===== config.mk =====
export PLATFORM = ihp-sg13g2
export DESIGN_NAME = trap_ctrl_flat
export DESIGN_NICKNAME = d
export VERILOG_FILES = /design/src/rtl/trap_pkg.sv /design/src/rtl/trap_ctrl_if.sv /design/src/rtl/trap_prio_enc.sv /design/src/rtl/trap_ctrl.sv /design/src/flat_wrapper.sv
export SDC_FILE = /design/constraint.sdc
export NUM_CORES = 1
export LEC_CHECK = 0
export BUFFER_PORTS_ARGS = -buffer_cell sg13g2_buf_4
export CORE_ASPECT_RATIO = 2
export CORE_MARGIN = 20
export CORE_UTILIZATION = 39
export CTS_CLUSTER_DIAMETER = 150
export CTS_CLUSTER_SIZE = 8
export DETAILED_ROUTE_END_ITERATION = 8
export GPL_TIMING_DRIVEN = 0
export PLACE_DENSITY = 0.78
export RECOVER_POWER = 25
export SYNTH_ARGS = -nofsm -noshare
export SYNTH_HDL_FRONTEND = slang
export SYNTH_SLANG_ARGS = --single-unit

===== constraint.sdc =====
create_clock -name clk -period 3.1 [get_ports clk]
set_clock_uncertainty 0.1 [all_clocks]
set_input_delay 0.31 -clock clk [delete_from_list [all_inputs] [get_ports clk]]
set_output_delay 0.31 -clock clk [all_outputs]
set_load 0.005 [all_outputs]

===== src/rtl/trap_pkg.sv =====
// Shared types for the trap controller: FSM states, default cause codes
// and the cause-code width helper.
package trap_pkg;

  typedef enum logic [1:0] {
    ST_IDLE,
    ST_TAKE,
    ST_HANDLER,
    ST_RETURN
  } trap_state_e;

  localparam int MEM_ACCESS  = 1;
  localparam int ILLEGAL     = 2;
  localparam int INST_ACCESS = 3;

  function automatic int cw(input int n);
    return $clog2(n + 1);
  endfunction

endpackage


===== src/rtl/trap_ctrl_if.sv =====
// Fault-source / trap-redirect bundle between the pipeline and trap_ctrl.
// master = pipeline side, slave = trap controller.
interface trap_ctrl_if
  import trap_pkg::*;
#(
  parameter int XLEN       = 32,
  parameter int NUM_CAUSES = 4
);

  localparam int CW = cw(NUM_CAUSES);

  logic [NUM_CAUSES-1:0]      cause_req;
  logic [NUM_CAUSES*XLEN-1:0] cause_epc;
  logic [NUM_CAUSES*XLEN-1:0] cause_tval;
  logic                       mret;
  logic                       trap_valid;
  logic                       ret_valid;
  logic [XLEN-1:0]            mtvec_addr;
  logic [XLEN-1:0]            mepc;
  logic [CW-1:0]              mcause;
  logic [XLEN-1:0]            mtval;
  logic                       in_trap;

  modport master (
    output cause_req, cause_epc, cause_tval, mret,
    input  trap_valid, ret_valid, mtvec_addr,
    input  mepc, mcause, mtval, in_trap
  );

  modport slave (
    input  cause_req, cause_epc, cause_tval, mret,
    output trap_valid, ret_valid, mtvec_addr,
    output mepc, mcause, mtval, in_trap
  );

endinterface


===== src/rtl/trap_prio_enc.sv =====
// Fixed-priority encoder: lowest set index wins.
// Outputs one-hot grant, binary index and an any-valid flag.
module trap_prio_enc #(
  parameter int N  = 4,
  parameter int IW = (N > 1) ? $clog2(N) : 1
) (
  input  logic [N-1:0]  req,
  output logic [N-1:0]  grant,
  output logic [IW-1:0] idx,
  output logic          valid
);

  always_comb begin
    grant = '0;
    idx   = '0;
    valid = |req;
    for (int i = N - 1; i >= 0; i--) begin
      if (req[i]) begin
        grant    = '0;
        grant[i] = 1'b1;
        idx      = IW'(i);
      end
    end
  end

endmodule


===== src/rtl/trap_ctrl.sv =====
// Prioritised trap controller with pending latches and handler FSM.
// Optional TRAP_CTRL_MTVAL_EN keeps a registered mtval; otherwise mtval=0.
module trap_ctrl
  import trap_pkg::*;
#(
  parameter int XLEN        = 32,
  parameter int NUM_CAUSES  = 4,
  parameter int TVEC_BASE   = 472,
  parameter int TVEC_STRIDE = 8
) (
  input logic       clk,
  input logic       rst,
  trap_ctrl_if.slave bus
);

  localparam int CW = cw(NUM_CAUSES);
  localparam int IW = (NUM_CAUSES > 1) ? $clog2(NUM_CAUSES) : 1;

  trap_state_e state_q, state_d;

  logic [NUM_CAUSES-1:0] req_d_q, req_d_d;
  logic [NUM_CAUSES-1:0] pending_q, pending_d;
  logic [XLEN-1:0]       mepc_q, mepc_d;
  logic [CW-1:0]         mcause_q, mcause_d;

  logic [NUM_CAUSES-1:0] rise;
  logic [NUM_CAUSES-1:0] cand;
  logic [NUM_CAUSES-1:0] grant;
  logic [IW-1:0]         win_idx;
  logic                  any;
  logic                  capture;
  logic [XLEN-1:0]       win_epc;
  logic [XLEN-1:0]       code_x;
  logic                  trap_valid;
  logic                  ret_valid;
  logic                  in_trap;

  assign rise    = bus.cause_req & ~req_d_q;
  assign cand    = pending_q | rise;
  assign capture = (state_q == ST_IDLE) && any;
  assign win_epc = bus.cause_epc[win_idx*XLEN +: XLEN];

  trap_prio_enc #(
    .N  (NUM_CAUSES),
    .IW (IW)
  ) u_enc (
    .req   (cand),
    .grant (grant),
    .idx   (win_idx),
    .valid (any)
  );

  always_ff @(posedge clk) begin
    if (rst) begin
      state_q   <= ST_IDLE;
      req_d_q   <= '0;
      pending_q <= '0;
      mepc_q    <= '0;
      mcause_q  <= '0;
    end else begin
      state_q   <= state_d;
      req_d_q   <= req_d_d;
      pending_q <= pending_d;
      mepc_q    <= mepc_d;
      mcause_q  <= mcause_d;
    end
  end

  always_comb begin
    state_d = state_q;
    unique case (state_q)
      ST_IDLE:    if (any) state_d = ST_TAKE;
      ST_TAKE:    state_d = ST_HANDLER;
      ST_HANDLER: if (bus.mret) state_d = ST_RETURN;
      ST_RETURN:  state_d = ST_IDLE;
      default:    state_d = ST_IDLE;
    endcase
  end

  // Edges are always folded into pending; only a capture consumes one.
  always_comb begin
    req_d_d   = bus.cause_req;
    pending_d = cand & ~(capture ? grant : '0);
    mepc_d    = mepc_q;
    mcause_d  = mcause_q;
    if (capture) begin
      mepc_d   = win_epc;
      mcause_d = CW'(win_idx) + CW'(1);
    end
  end

  always_comb begin
    trap_valid = 1'b0;
    ret_valid  = 1'b0;
    in_trap    = 1'b0;
    unique case (1'b1)
      (state_q == ST_TAKE):    trap_valid = 1'b1;
      (state_q == ST_HANDLER): in_trap    = 1'b1;
      (state_q == ST_RETURN):  ret_valid  = 1'b1;
      default: ;
    endcase
  end

  assign code_x = XLEN'(mcause_q) - XLEN'(1);

  always_comb begin
    bus.mtvec_addr = XLEN'(TVEC_BASE);
    if (mcause_q != '0)
      bus.mtvec_addr = XLEN'(TVEC_BASE) + code_x * XLEN'(TVEC_STRIDE);
  end

`ifdef TRAP_CTRL_MTVAL_EN
  logic [XLEN-1:0] mtval_q, mtval_d;

  always_comb begin
    mtval_d = mtval_q;
    if (capture)
      mtval_d = bus.cause_tval[win_idx*XLEN +: XLEN];
  end

  always_ff @(posedge clk) begin
    if (rst) mtval_q <= '0;
    else     mtval_q <= mtval_d;
  end

  assign bus.mtval = mtval_q;
`else
  logic unused_tval;
  assign unused_tval = ^bus.cause_tval;
  assign bus.mtval   = '0;
`endif

  assign bus.trap_valid = trap_valid;
  assign bus.ret_valid  = ret_valid;
  assign bus.in_trap    = in_trap;
  assign bus.mepc       = mepc_q;
  assign bus.mcause     = mcause_q;

endmodule


===== src/flat_wrapper.sv =====
// flat-port wrapper written by rule: the top's interface ports become plain ports
module trap_ctrl_flat import trap_pkg::*;
#(
  parameter int XLEN        = 32,
  parameter int NUM_CAUSES  = 4,
  parameter int TVEC_BASE   = 472,
  parameter int TVEC_STRIDE = 8
)
  (clk, rst, bus_cause_req, bus_cause_epc, bus_cause_tval, bus_mret, bus_trap_valid, bus_ret_valid, bus_mtvec_addr, bus_mepc, bus_mcause, bus_mtval, bus_in_trap);
  trap_ctrl_if #(.XLEN(XLEN), .NUM_CAUSES(NUM_CAUSES)) bus_i ();
  input logic clk;
  input logic rst;
  input wire logic [$bits(bus_i.cause_req)-1:0] bus_cause_req;
  input wire logic [$bits(bus_i.cause_epc)-1:0] bus_cause_epc;
  input wire logic [$bits(bus_i.cause_tval)-1:0] bus_cause_tval;
  input wire logic [$bits(bus_i.mret)-1:0] bus_mret;
  output wire logic [$bits(bus_i.trap_valid)-1:0] bus_trap_valid;
  output wire logic [$bits(bus_i.ret_valid)-1:0] bus_ret_valid;
  output wire logic [$bits(bus_i.mtvec_addr)-1:0] bus_mtvec_addr;
  output wire logic [$bits(bus_i.mepc)-1:0] bus_mepc;
  output wire logic [$bits(bus_i.mcause)-1:0] bus_mcause;
  output wire logic [$bits(bus_i.mtval)-1:0] bus_mtval;
  output wire logic [$bits(bus_i.in_trap)-1:0] bus_in_trap;
  assign bus_i.cause_req = bus_cause_req;
  assign bus_i.cause_epc = bus_cause_epc;
  assign bus_i.cause_tval = bus_cause_tval;
  assign bus_i.mret = bus_mret;
  assign bus_trap_valid = bus_i.trap_valid;
  assign bus_ret_valid = bus_i.ret_valid;
  assign bus_mtvec_addr = bus_i.mtvec_addr;
  assign bus_mepc = bus_i.mepc;
  assign bus_mcause = bus_i.mcause;
  assign bus_mtval = bus_i.mtval;
  assign bus_in_trap = bus_i.in_trap;
  trap_ctrl #(.XLEN(XLEN), .NUM_CAUSES(NUM_CAUSES), .TVEC_BASE(TVEC_BASE), .TVEC_STRIDE(TVEC_STRIDE)) u_core (.clk(clk), .rst(rst), .bus(bus_i));
endmodule

==> results of run 1 <==
logic make-up (layout without fill, tap and decap cells):
family,after synthesis,after routing,synth area share
other,2,102,0.00202
AND/OR/NAND/NOR,134,134,0.174
flip-flops,45,45,0.306
XOR/XNOR,1,1,0.00202
AO/OA/AOI/OAI,206,206,0.314
buffers and inverters,194,433,0.202
layout make-up:
class | instances | share of cell area
sequential | 45 | 0.199
clock buffer | 9 | 0.0192
tie | 102 | 0.0668
timing repair buffer | 227 | 0.264
clock inverter | 3 | 0.00147
buffer | 121 | 0.0955
inverter | 73 | 0.0360
multi-input combinational | 341 | 0.318
routing by layer:
layer / vias up / share of wire / global-route usage
Metal5: - / 0.0016 / 0
Metal4: 2 / 0.076 / 0.00693
Metal3: 276 / 0.44 / 0.171
Metal2: 2324 / 0.48 / 0.289
Metal1: 2604 / - / -
metrics by stage:
step	instances	instance area, um^2	hold slack [ns]	total power [W]
after detailed placement	909	10900	0.193	0.00160
final	921	11100	0.191	0.00197
after CTS	921	11100	0.178	0.00198
after floorplan	682	7920	0.181	0.00126
after global placement	859	10500	0.190	0.00156
after global routing	921	11100	0.170	0.00207
state kept, by name, summed over array words and instances (netlist names):
signal and count:
u_core.bus.mepc 32, u_core.pending_q 4, u_core.req_d_q 4, u_core.bus.mcause 3, u_core.state_q 2
cells in the mapped netlist (all sizes together):
library cell,n
a21o,3
a21oi,68
a221oi,68
a22oi,1
and2,1
buf,121
dfrbpq,45
inv,73
nand2,3
nand2b,7
nand3,32
nor2,8
nor2b,10
nor3,36
nor4,4
o21ai,66
or2,33
tiehi,1
tielo,1
xor2,1
report_power, final:
group | total, W | internal, W | switching, W
sequential | 0.000936 | 0.000905 | 0.0000305
clock | 0.000379 | 0.000216 | 0.000162
combinational | 0.000653 | 0.000326 | 0.000327
tightest hold or removal path, delay by kind of cell, from the launching register on:
| family | cells | cell delay (ns) |
|---|---|---|
| buffers and inverters | 1 | 0.03 |
| AOI/OAI and AO/OA | 1 | 0.05 |
| DFF | 1 | 0.17 |
worst max-delay path by stage:
| stage | startpoint | to | slack [ns] | depth (start not counted) |
|---|---|---|---|---|
| global route | u_core.pending_q[2] | u_core.bus.mepc[29] | 1.34 | 10 |
| finish | u_core.pending_q[2] | u_core.bus.mepc[29] | 1.46 | 10 |
| global placement | bus_cause_req[1] | u_core.bus.mepc[30] | 1.48 | 7 |
| floorplan | bus_cause_req[2] | u_core.bus.mepc[0] | 1.71 | 9 |
| detailed placement | bus_cause_req[2] | u_core.bus.mepc[27] | 1.35 | 10 |
| CTS | u_core.pending_q[2] | u_core.bus.mepc[29] | 1.48 | 10 |
==> flow_metrics.py, run 1 <==
metrics = {
    "outcome": {
        "outcome": "finished, final reports clean",
    },
    "routing": {
        "drt-metal2-wl_mm": 12.6,
        "wl_metal4_mm": 1.99,
        "ant_nets": 0,
        "routed_wl_mm": 26.2,
        "wl_per_cell_um": 28.5,
        "via_count": 5206,
        "viasPerCell": 5.65,
        "drtIter0Drc": 458,
        "wl_metal3_mm": 11.6,
        "drc": 0,
        "drt_pass1_iterations": 4,
    },
    "sta": {
        "worst_pin_slew_ns": 0.336,
        "grt_setup_unrepaired": "false",
        "fin_crit_sh": 0.529,
        "setup_viol": 0,
        "timing.final.ws_setup_ns": 1.46,
        "hold_viol": 0,
        "drv_fanout": 0,
        "post-route-min-period_ns": 1.64,
        "fmax_mhz": 609,
        "report.final.slew_viol_count": 0,
        "tns_ns": 0,
        "slew_headroom": 0.866,
    },
    "cts": {
        "cts_sinks": 45,
        "cts-root-buf": "buf_8",
        "path_clk_slew_ns": 0.03,
        "cts_resized": 0,
        "cts_max_level": 3,
        "clkLatencyLatePin_ns": 0.18,
        "hold_buffers": 0,
        "cts_made_buffers": 9,
        "clockBufferDepth": 2,
        "cts_setup_buffers": 0,
        "cts_tree": "built",
    },
    "floorplanning": {
        "row_count": 50,
        "die_x_um": 136,
        "die_h_um": 232,
        "die_area_um2": 31600,
        "core_area_um2": 18100,
        "nWellTaps": 0,
        "start_util": 0.399,
        "design.portCount": 365,
    },
    "yosys": {
        "yosys_warnings": 1,
        "synth-seq-cells": 45,
        "synth_top_area_frac": 0.306,
        "avgSynthCellArea_um2": 12.4,
        "synth.largest_area_cell": "dfrbpq_1",
        "synth_cells": 582,
        "seq_area_frac_synth": 0.306,
        "synth_area_um2": 7200,
        "yosys-top-cells-area": "dfrbpq_1 (31%), a221oi_1 (14%), buf_1 (11%)",
        "synth.distinct_cells": 27,
    },
    "critical_path": {
        "r2r-end": "u_core.bus.mepc[29]",
        "startpoint_type": "flip-flop",
        "critPathCaptureType": "flip-flop",
        "critPathMaxStageDelay_ns": 0.18,
        "cp_data_required_time_ns": 3.05,
        "cp_num_buf_inv": 5,
        "r2r_cells": 10,
        "cp_slowest_cell": "buf_1",
        "r2r_start": "u_core.pending_q[2]",
        "cp_max_fo": 8,
        "crit_path_cell_trace": "buf_1 -> buf_2 -> buf_1 -> buf_1 -> buf_1 -> or2_1 -> a221oi_1 -> o21ai_1 -> nand3_1 -> o21ai_1",
        "path_delay_family": "buffers and inverters",
        "rrSetupSlack_ns": 1.46,
        "worstPathArrival_ns": 1.59,
        "critical_path_class": "reg2reg",
        "cpMostUsedCell": "buf_1",
    },
    "global_route": {
        "grt_overflow": 0,
        "antenna_found_initial": 0,
        "grt_pass1_wl_mm": 38.5,
        "grt_start_max_net_pins": 9,
        "grt_usage": 0.114,
        "grt_pass1_vias": 5218,
    },
    "cells_and_area": {
        "syn2layout_area_growth_pct": 53.9,
        "mostFrequentLayoutCells": "buf_4 (164), buf_1 (161), inv_1 (75), a221oi_1 (68), a21oi_1 (67)",
        "fillCellCount": 1076,
        "nets": 1183,
        "mostFrequentLayoutCell": "buf_4",
        "multi_input_area_um2": 3520,
        "register_area_um2": 2200,
        "drive_above_1_share": 0.203,
        "insertedDiodeCount": 0,
        "final_util": 0.614,
    },
    "placement": {
        "place_ws_ns": 1.35,
        "gp_congestion": 0.621,
        "place_hpwl_mm": 22.5,
        "portBuffers": 177,
    },
    "hold_path": {
        "min_to": "u_core.bus.mepc[23]",
        "min_path_cells": 2,
        "hold_class": "reg2reg",
        "min_from": "u_core.bus.mepc[23]",
    },
    "pwr": {
        "power.density_nw_per_um2": 178,
        "ir_drop_mv": 2.56,
        "p_leak_nw": 493,
    },
    "run": {
        "maxCapViolCount": 0,
    },
}
No activity file was read; power rests on OpenSTA's default activity.
==> run 2: changes to the inputs <==
--- a/config.mk
+++ b/config.mk
@@ -5,15 +5,16 @@
 export SDC_FILE = /design/constraint.sdc
 export NUM_CORES = 1
 export LEC_CHECK = 0
+export ABC_AREA = 1
 export BUFFER_PORTS_ARGS = -buffer_cell sg13g2_buf_4
 export CORE_ASPECT_RATIO = 2
 export CORE_MARGIN = 20
-export CORE_UTILIZATION = 39
+export CORE_UTILIZATION = 36
 export CTS_CLUSTER_DIAMETER = 150
 export CTS_CLUSTER_SIZE = 8
 export DETAILED_ROUTE_END_ITERATION = 8
 export GPL_TIMING_DRIVEN = 0
-export PLACE_DENSITY = 0.78
+export PLACE_DENSITY = 0.8
 export RECOVER_POWER = 25
 export SYNTH_ARGS = -nofsm -noshare
 export SYNTH_HDL_FRONTEND = slang
==> constraint.sdc (replaced) <==
create_clock -name clk -period 1.35 [get_ports clk]
set_clock_uncertainty 0.1 [all_clocks]
set_input_delay 0.135 -clock clk [delete_from_list [all_inputs] [get_ports clk]]
set_output_delay 0.135 -clock clk [all_outputs]
set_load 0.005 [all_outputs]
==> flow_metrics.py, run 2 <==
metrics = {
    "outcome": {
        "outcome": "finished, final reports clean",
    },
    "critical_path": {
        "r2r_cells": 12,
        "r2r-end": "u_core.bus.mepc[25]",
        "worstPathArrival_ns": 1.26,
        "startpoint_type": "flip-flop",
        "r2r_start": "u_core.req_d_q[0]",
        "critical_path_class": "reg2reg",
        "cp_max_fo": 8,
        "critPathCaptureType": "flip-flop",
        "cp_data_required_time_ns": 1.30,
        "rrSetupSlack_ns": 0.05,
    },
    "sta": {
        "report.final.slew_viol_count": 0,
        "fmax_mhz": 767,
        "worst_pin_slew_ns": 0.200,
        "hold_viol": 0,
        "slew_headroom": 0.920,
        "tns_ns": 0,
        "post-route-min-period_ns": 1.30,
        "drv_fanout": 0,
        "fin_crit_sh": 0.966,
        "grt_setup_unrepaired": "true",
        "setup_viol": 0,
    },
    "placement": {
        "place_hpwl_mm": 19.9,
        "gp_congestion": 0.636,
        "portBuffers": 179,
        "dp_cells": 808,
    },
    "yosys": {
        "synth.largest_area_cell": "dfrbpq_1",
        "seq_area_frac_synth": 0.355,
        "yosys_warnings": 1,
        "synth.most_common_cell": "nand3_1",
        "ys.flop_type": "dfrbpq_1",
        "synth.distinct_cells": 25,
        "netlist_top_cells_count": "nand3_1 (128), nand2_1 (103), buf_1 (71)",
        "synth_area_um2": 6210,
        "yosys-top-cells-area": "dfrbpq_1 (35%), nand3_1 (19%), nand2_1 (12%)",
        "avgSynthCellArea_um2": 12.6,
        "synth_top_area_frac": 0.355,
        "synth-seq-cells": 45,
        "synth_cells": 491,
    },
    "global_route": {
        "grt_start_max_net_pins": 9,
        "grt_pass1_wl_mm": 34.2,
        "antenna_found_initial": 0,
        "grt_usage": 0.108,
        "grt_pass1_vias": 4422,
        "grt_overflow": 0,
    },
    "cells_and_area": {
        "stdcell_count": 842,
        "mostFrequentLayoutCells": "buf_4 (170), nand3_1 (128), nand2_1 (95), buf_1 (89), tielo (57)",
        "syn2layout_area_growth_pct": 81.1,
        "final_util": 0.669,
        "largest_register_ffs": 32,
        "mostFrequentLayoutCell": "buf_4",
        "drive_above_1_share": 0.333,
        "insertedDiodeCount": 0,
        "nets": 1104,
    },
    "floorplanning": {
        "design.portCount": 365,
        "core_area_um2": 16800,
        "die_area_um2": 30000,
        "start_util": 0.369,
        "row_count": 48,
        "die_x_um": 133,
        "nWellTaps": 0,
        "die_h_um": 226,
    },
    "cts": {
        "cts_tree": "built",
        "clkLatencyLatePin_ns": 0.18,
        "path_clk_slew_ns": 0.03,
        "cts-root-buf": "buf_8",
        "cts_max_level": 3,
        "cts_made_buffers": 9,
        "cts_sinks": 45,
        "clockBufferDepth": 2,
    },
    "routing": {
        "ant_nets": 0,
        "routed_wl_mm": 23.8,
        "viasPerCell": 5.20,
        "drt_pass1_iterations": 4,
        "drtIter0Drc": 256,
        "via_count": 4381,
        "wl_per_cell_um": 28.2,
        "drc": 0,
    },
    "pwr": {
        "ir_drop_mv": 10.4,
        "power.density_nw_per_um2": 460,
        "p_leak_nw": 455,
    },
    "hold_path": {
        "min_path_cells": 3,
        "hold_class": "in2reg",
        "min_to": "u_core.state_q[0]",
        "min_from": "bus_mret",
    },
    "run": {
        "maxCapViolCount": 0,
    },
}
## run 2: cell count changes in the layout (fill, tap and decap cells not counted), sizes merged, moves of 3 or more
cell	before	now
nor2b	10	6
nand3	32	128
nor4	4	0
nand2	3	108
dlygate4sd3	0	4
a21oi	68	40
inv	76	20
a21o	3	0
a221oi	68	1
o21ai	66	35
nand2b	7	2
buf	341	327
or2	33	0
nor3	36	2
## run 2: how the worst max path moves through the flow
stage               slack [ns]  depth (start not counted)                   to               from
finish                    0.05                         12  u_core.bus.mepc[25]  u_core.req_d_q[0]
global route             -0.03                         13  u_core.bus.mepc[23]  u_core.req_d_q[2]
CTS                     -0.003                         10   u_core.bus.mepc[3]  u_core.req_d_q[0]
detailed placement       -0.31                         12   u_core.bus.mepc[3]   bus_cause_req[2]
global placement          0.12                          8   u_core.bus.mepc[5]   bus_cause_req[0]
floorplan                 0.28                         11  u_core.bus.mepc[13]  u_core.req_d_q[0]
## run 2: routing by layer
metal / track usage / wire [um]
Metal5: 0 / 0
Metal3: 0.157 / 10000
Metal4: 0.00374 / 1080
Metal2: 0.285 / 12700
## run 2: final cells by class
cell class,count,area [um^2]
Buffer,97,1230
Clock buffer,9,212
Clock inverter,3,16.3
Fill cell,870,5560
Inverter,17,132
Multi-Input combinational cell,329,2950
Sequential cell,45,2200
Tie cell,102,740
Timing Repair Buffer,240,3760
## run 2: timing repair
item,CTS,global route
endpoints found under the setup margin,31,31
resized for setup,72,81
hold buffers,1,3
hold endpoints to repair,1,3
pin swaps,13,41
setup buffers,13,9
## run 2: cells by family (layout without fill, tap and decap cells)
group | count (synthesis) | in the layout | share of synthesized area
DFF | 45 | 45 | 0.355
xor gates and xnor gates | 1 | 1 | 0.00234
buffers and inverters | 115 | 366 | 0.185
AOI/OAI and AO/OA | 76 | 76 | 0.115
other | 2 | 102 | 0.00234
and+or+nand+nor | 252 | 252 | 0.340
## run 2: stage by stage
step | instance area [um^2] | setup WS (ns) | hold slack [ns] | total power (W)
6_report | 11200 | 0.0455 | 0.0482 | 0.00517
5_1_grt | 11200 | -0.0334 | 0.0279 | 0.00541
4_1_cts | 10500 | -0.00282 | 0.00336 | 0.00485
3_5_place_dp | 9810 | -0.309 | 0.199 | 0.00381
3_3_place_gp | 9530 | 0.120 | 0.197 | 0.00368
2_1_floorplan | 6940 | 0.282 | 0.125 | 0.00297
## run 2: worst max-delay path, cell delays in order, from the launching register on
cell	delay, ns
dfrbpq_1	0.18
inv_2	0.03
a21oi_2	0.11
buf_1	0.12
nand2_2	0.07
buf_8	0.09
buf_16	0.08
buf_8	0.08
buf_16	0.07
nand2_2	0.03
nand3_1	0.09
nand2_1	0.07
a21oi_2	0.06
## run 2: report_power, final
group / switching [W] / internal (W) / total, W
combinational: 0.000911 / 0.00121 / 0.00212
sequential: 0.0000873 / 0.00210 / 0.00219
clock: 0.000363 / 0.000497 / 0.000860
==> run 3: changes to the inputs <==
--- a/config.mk
+++ b/config.mk
@@ -15,7 +15,7 @@
 export DETAILED_ROUTE_END_ITERATION = 8
 export GPL_TIMING_DRIVEN = 0
 export PLACE_DENSITY = 0.8
-export RECOVER_POWER = 25
+export REMOVE_ABC_BUFFERS = 1
 export SYNTH_ARGS = -nofsm -noshare
 export SYNTH_HDL_FRONTEND = slang
 export SYNTH_SLANG_ARGS = --single-unit
==> flow_metrics.py, run 3 (synthesized netlist as in run 2, its figures left out) <==
metrics = {
    "outcome": {
        "outcome": "complete, but fails checks",
        "violations": "setup timing",
    },
    "floorplanning": {
        "core_area_um2": 16800,
        "row_count": 48,
        "die_area_um2": 30000,
        "die_h_um": 226,
        "start_util": 0.369,
        "design.portCount": 365,
        "die_x_um": 133,
        "nWellTaps": 0,
    },
    "hold_path": {
        "hold_class": "in2reg",
        "min_from": "bus_cause_req[2]",
    },
    "sta": {
        "timing.final.ws_setup_ns": -0.0560,
        "worst_hold_slack_ns": 0.0180,
        "worst_pin_slew_ns": 0.201,
        "drv_fanout": 0,
        "report.final.slew_viol_count": 0,
        "slew_headroom": 0.920,
        "post-route-min-period_ns": 1.41,
        "setup_viol": 32,
        "fin_crit_sh": 1.04,
        "hold_viol": 0,
        "tns_ns": -0.945,
        "fmax_mhz": 711,
        "grt_setup_unrepaired": "true",
    },
    "global_route": {
        "antenna_found_initial": 0,
        "grt_pass1_wl_mm": 31.2,
        "grt_usage": 0.0967,
        "grt_start_max_net_pins": 9,
        "grt_pass1_vias": 4051,
        "grt_overflow": 0,
    },
    "cts": {
        "cts-root-buf": "buf_8",
        "clkLatencyLatePin_ns": 0.18,
        "clockBufferDepth": 2,
        "cts_tree": "built",
        "cts_sinks": 45,
        "path_clk_slew_ns": 0.03,
        "cts_max_level": 3,
        "cts_made_buffers": 9,
    },
    "routing": {
        "routed_wl_mm": 21.6,
        "wl_per_cell_um": 28.0,
        "drt-metal2-wl_mm": 11.7,
        "wl_metal3_mm": 9.23,
        "viasPerCell": 5.35,
        "drt_pass1_iterations": 4,
        "via_count": 4124,
        "drc": 0,
        "ant_nets": 0,
        "drtIter0Drc": 314,
        "wl_metal4_um": 631,
    },
    "pwr": {
        "ir_drop_mv": 9.34,
        "power.density_nw_per_um2": 473,
        "p_leak_nw": 505,
    },
    "placement": {
        "gp_congestion": 0.633,
        "portBuffers": 179,
        "place_hpwl_mm": 18.0,
    },
    "critical_path": {
        "critPathCaptureType": "flip-flop",
        "r2r_start": "u_core.req_d_q[0]",
        "rrSetupSlack_ns": -0.06,
        "cp_max_fo": 8,
        "worstPathArrival_ns": 1.36,
        "startpoint_type": "flip-flop",
        "cp_data_required_time_ns": 1.31,
        "startpoint": "u_core.req_d_q[0]",
        "critical_path_class": "reg2reg",
    },
    "cells_and_area": {
        "syn2layout_area_growth_pct": 64.0,
        "mostFrequentLayoutCells": "buf_4 (191), nand3_1 (128), nand2_1 (101), tielo (57)",
        "mostFrequentLayoutCell": "buf_4",
        "fillCellCount": 915,
        "largest_register_ffs": 32,
        "drive_above_1_share": 0.349,
        "insertedDiodeCount": 0,
        "nets": 1033,
    },
    "run": {
        "maxCapViolCount": 0,
    },
}
-- run 3: power breakdown --
| group | internal (W) | switching (W) |
|---|---|---|
| Sequential | 0.00210 | 0.0000876 |
| Combinational | 0.000961 | 0.000811 |
| Clock | 0.000496 | 0.000358 |
| Total | 0.00356 | 0.00126 |
-- run 3: worst max-delay path, stage by stage (launching register included) --
cell and delay (ns):
dfrbpq_1 0.18, inv_2 0.03, a21oi_2 0.09, buf_8 0.10, buf_16 0.07, inv_8 0.02, nor2_2 0.07, nand2b_2 0.08
buf_8 0.09, buf_16 0.07, inv_16 0.03, buf_16 0.07, buf_16 0.07, nand3_1 0.07, nand2_1 0.07, a21oi_2 0.06
-- run 3: worst paths after layout --
path,end,cells after the start
max,u_core.bus.mepc[5],15
min,u_core.req_d_q[2],2
max reg2reg,u_core.bus.mepc[5],15
min reg2reg,u_core.bus.mcause[0],2
-- run 3: area by class of cell --
type	count	area [um^2]	share of cell area
clock buffers	9	212	0.0208
clock inverters	3	16.3	0.00160
inverters	17	143	0.0141
multi-input cells	329	2880	0.283
flip-flops and latches	45	2200	0.216
tie cells	102	740	0.0727
repair buffers	266	3990	0.391
-- run 3: what timing repair did --
item,in CTS,in global routing
hold endpoints to repair,2,0
hold buffers,3,0
setup buffers,17,11
gates resized for setup,78,40
pin swaps,37,7
endpoints found under the setup margin,38,35
-- run 3: through the flow --
step / setup slack, ns / area [um^2] / total power, W / utilization / instances
floorplan: -0.821 / 5920 / 0.00278 / - / 493
global placement: -1.66 / 8510 / 0.00347 / 0.507 / 672
detailed placement: -1.04 / 8950 / 0.00359 / 0.532 / 732
CTS: -0.0883 / 9850 / 0.00469 / 0.586 / 761
global route: -0.153 / 10200 / 0.00505 / 0.606 / 771
finish: -0.0560 / 10200 / 0.00482 / 0.606 / 771
-- run 3: metal layers --
layer	vias to the layer above	part of all wire	track usage
Metal3	128	0.43	0.143
Metal5	-	0.00023	0
Metal2	1916	0.54	0.254
Metal1	2078	-	-
Metal4	2	0.029	0.00359
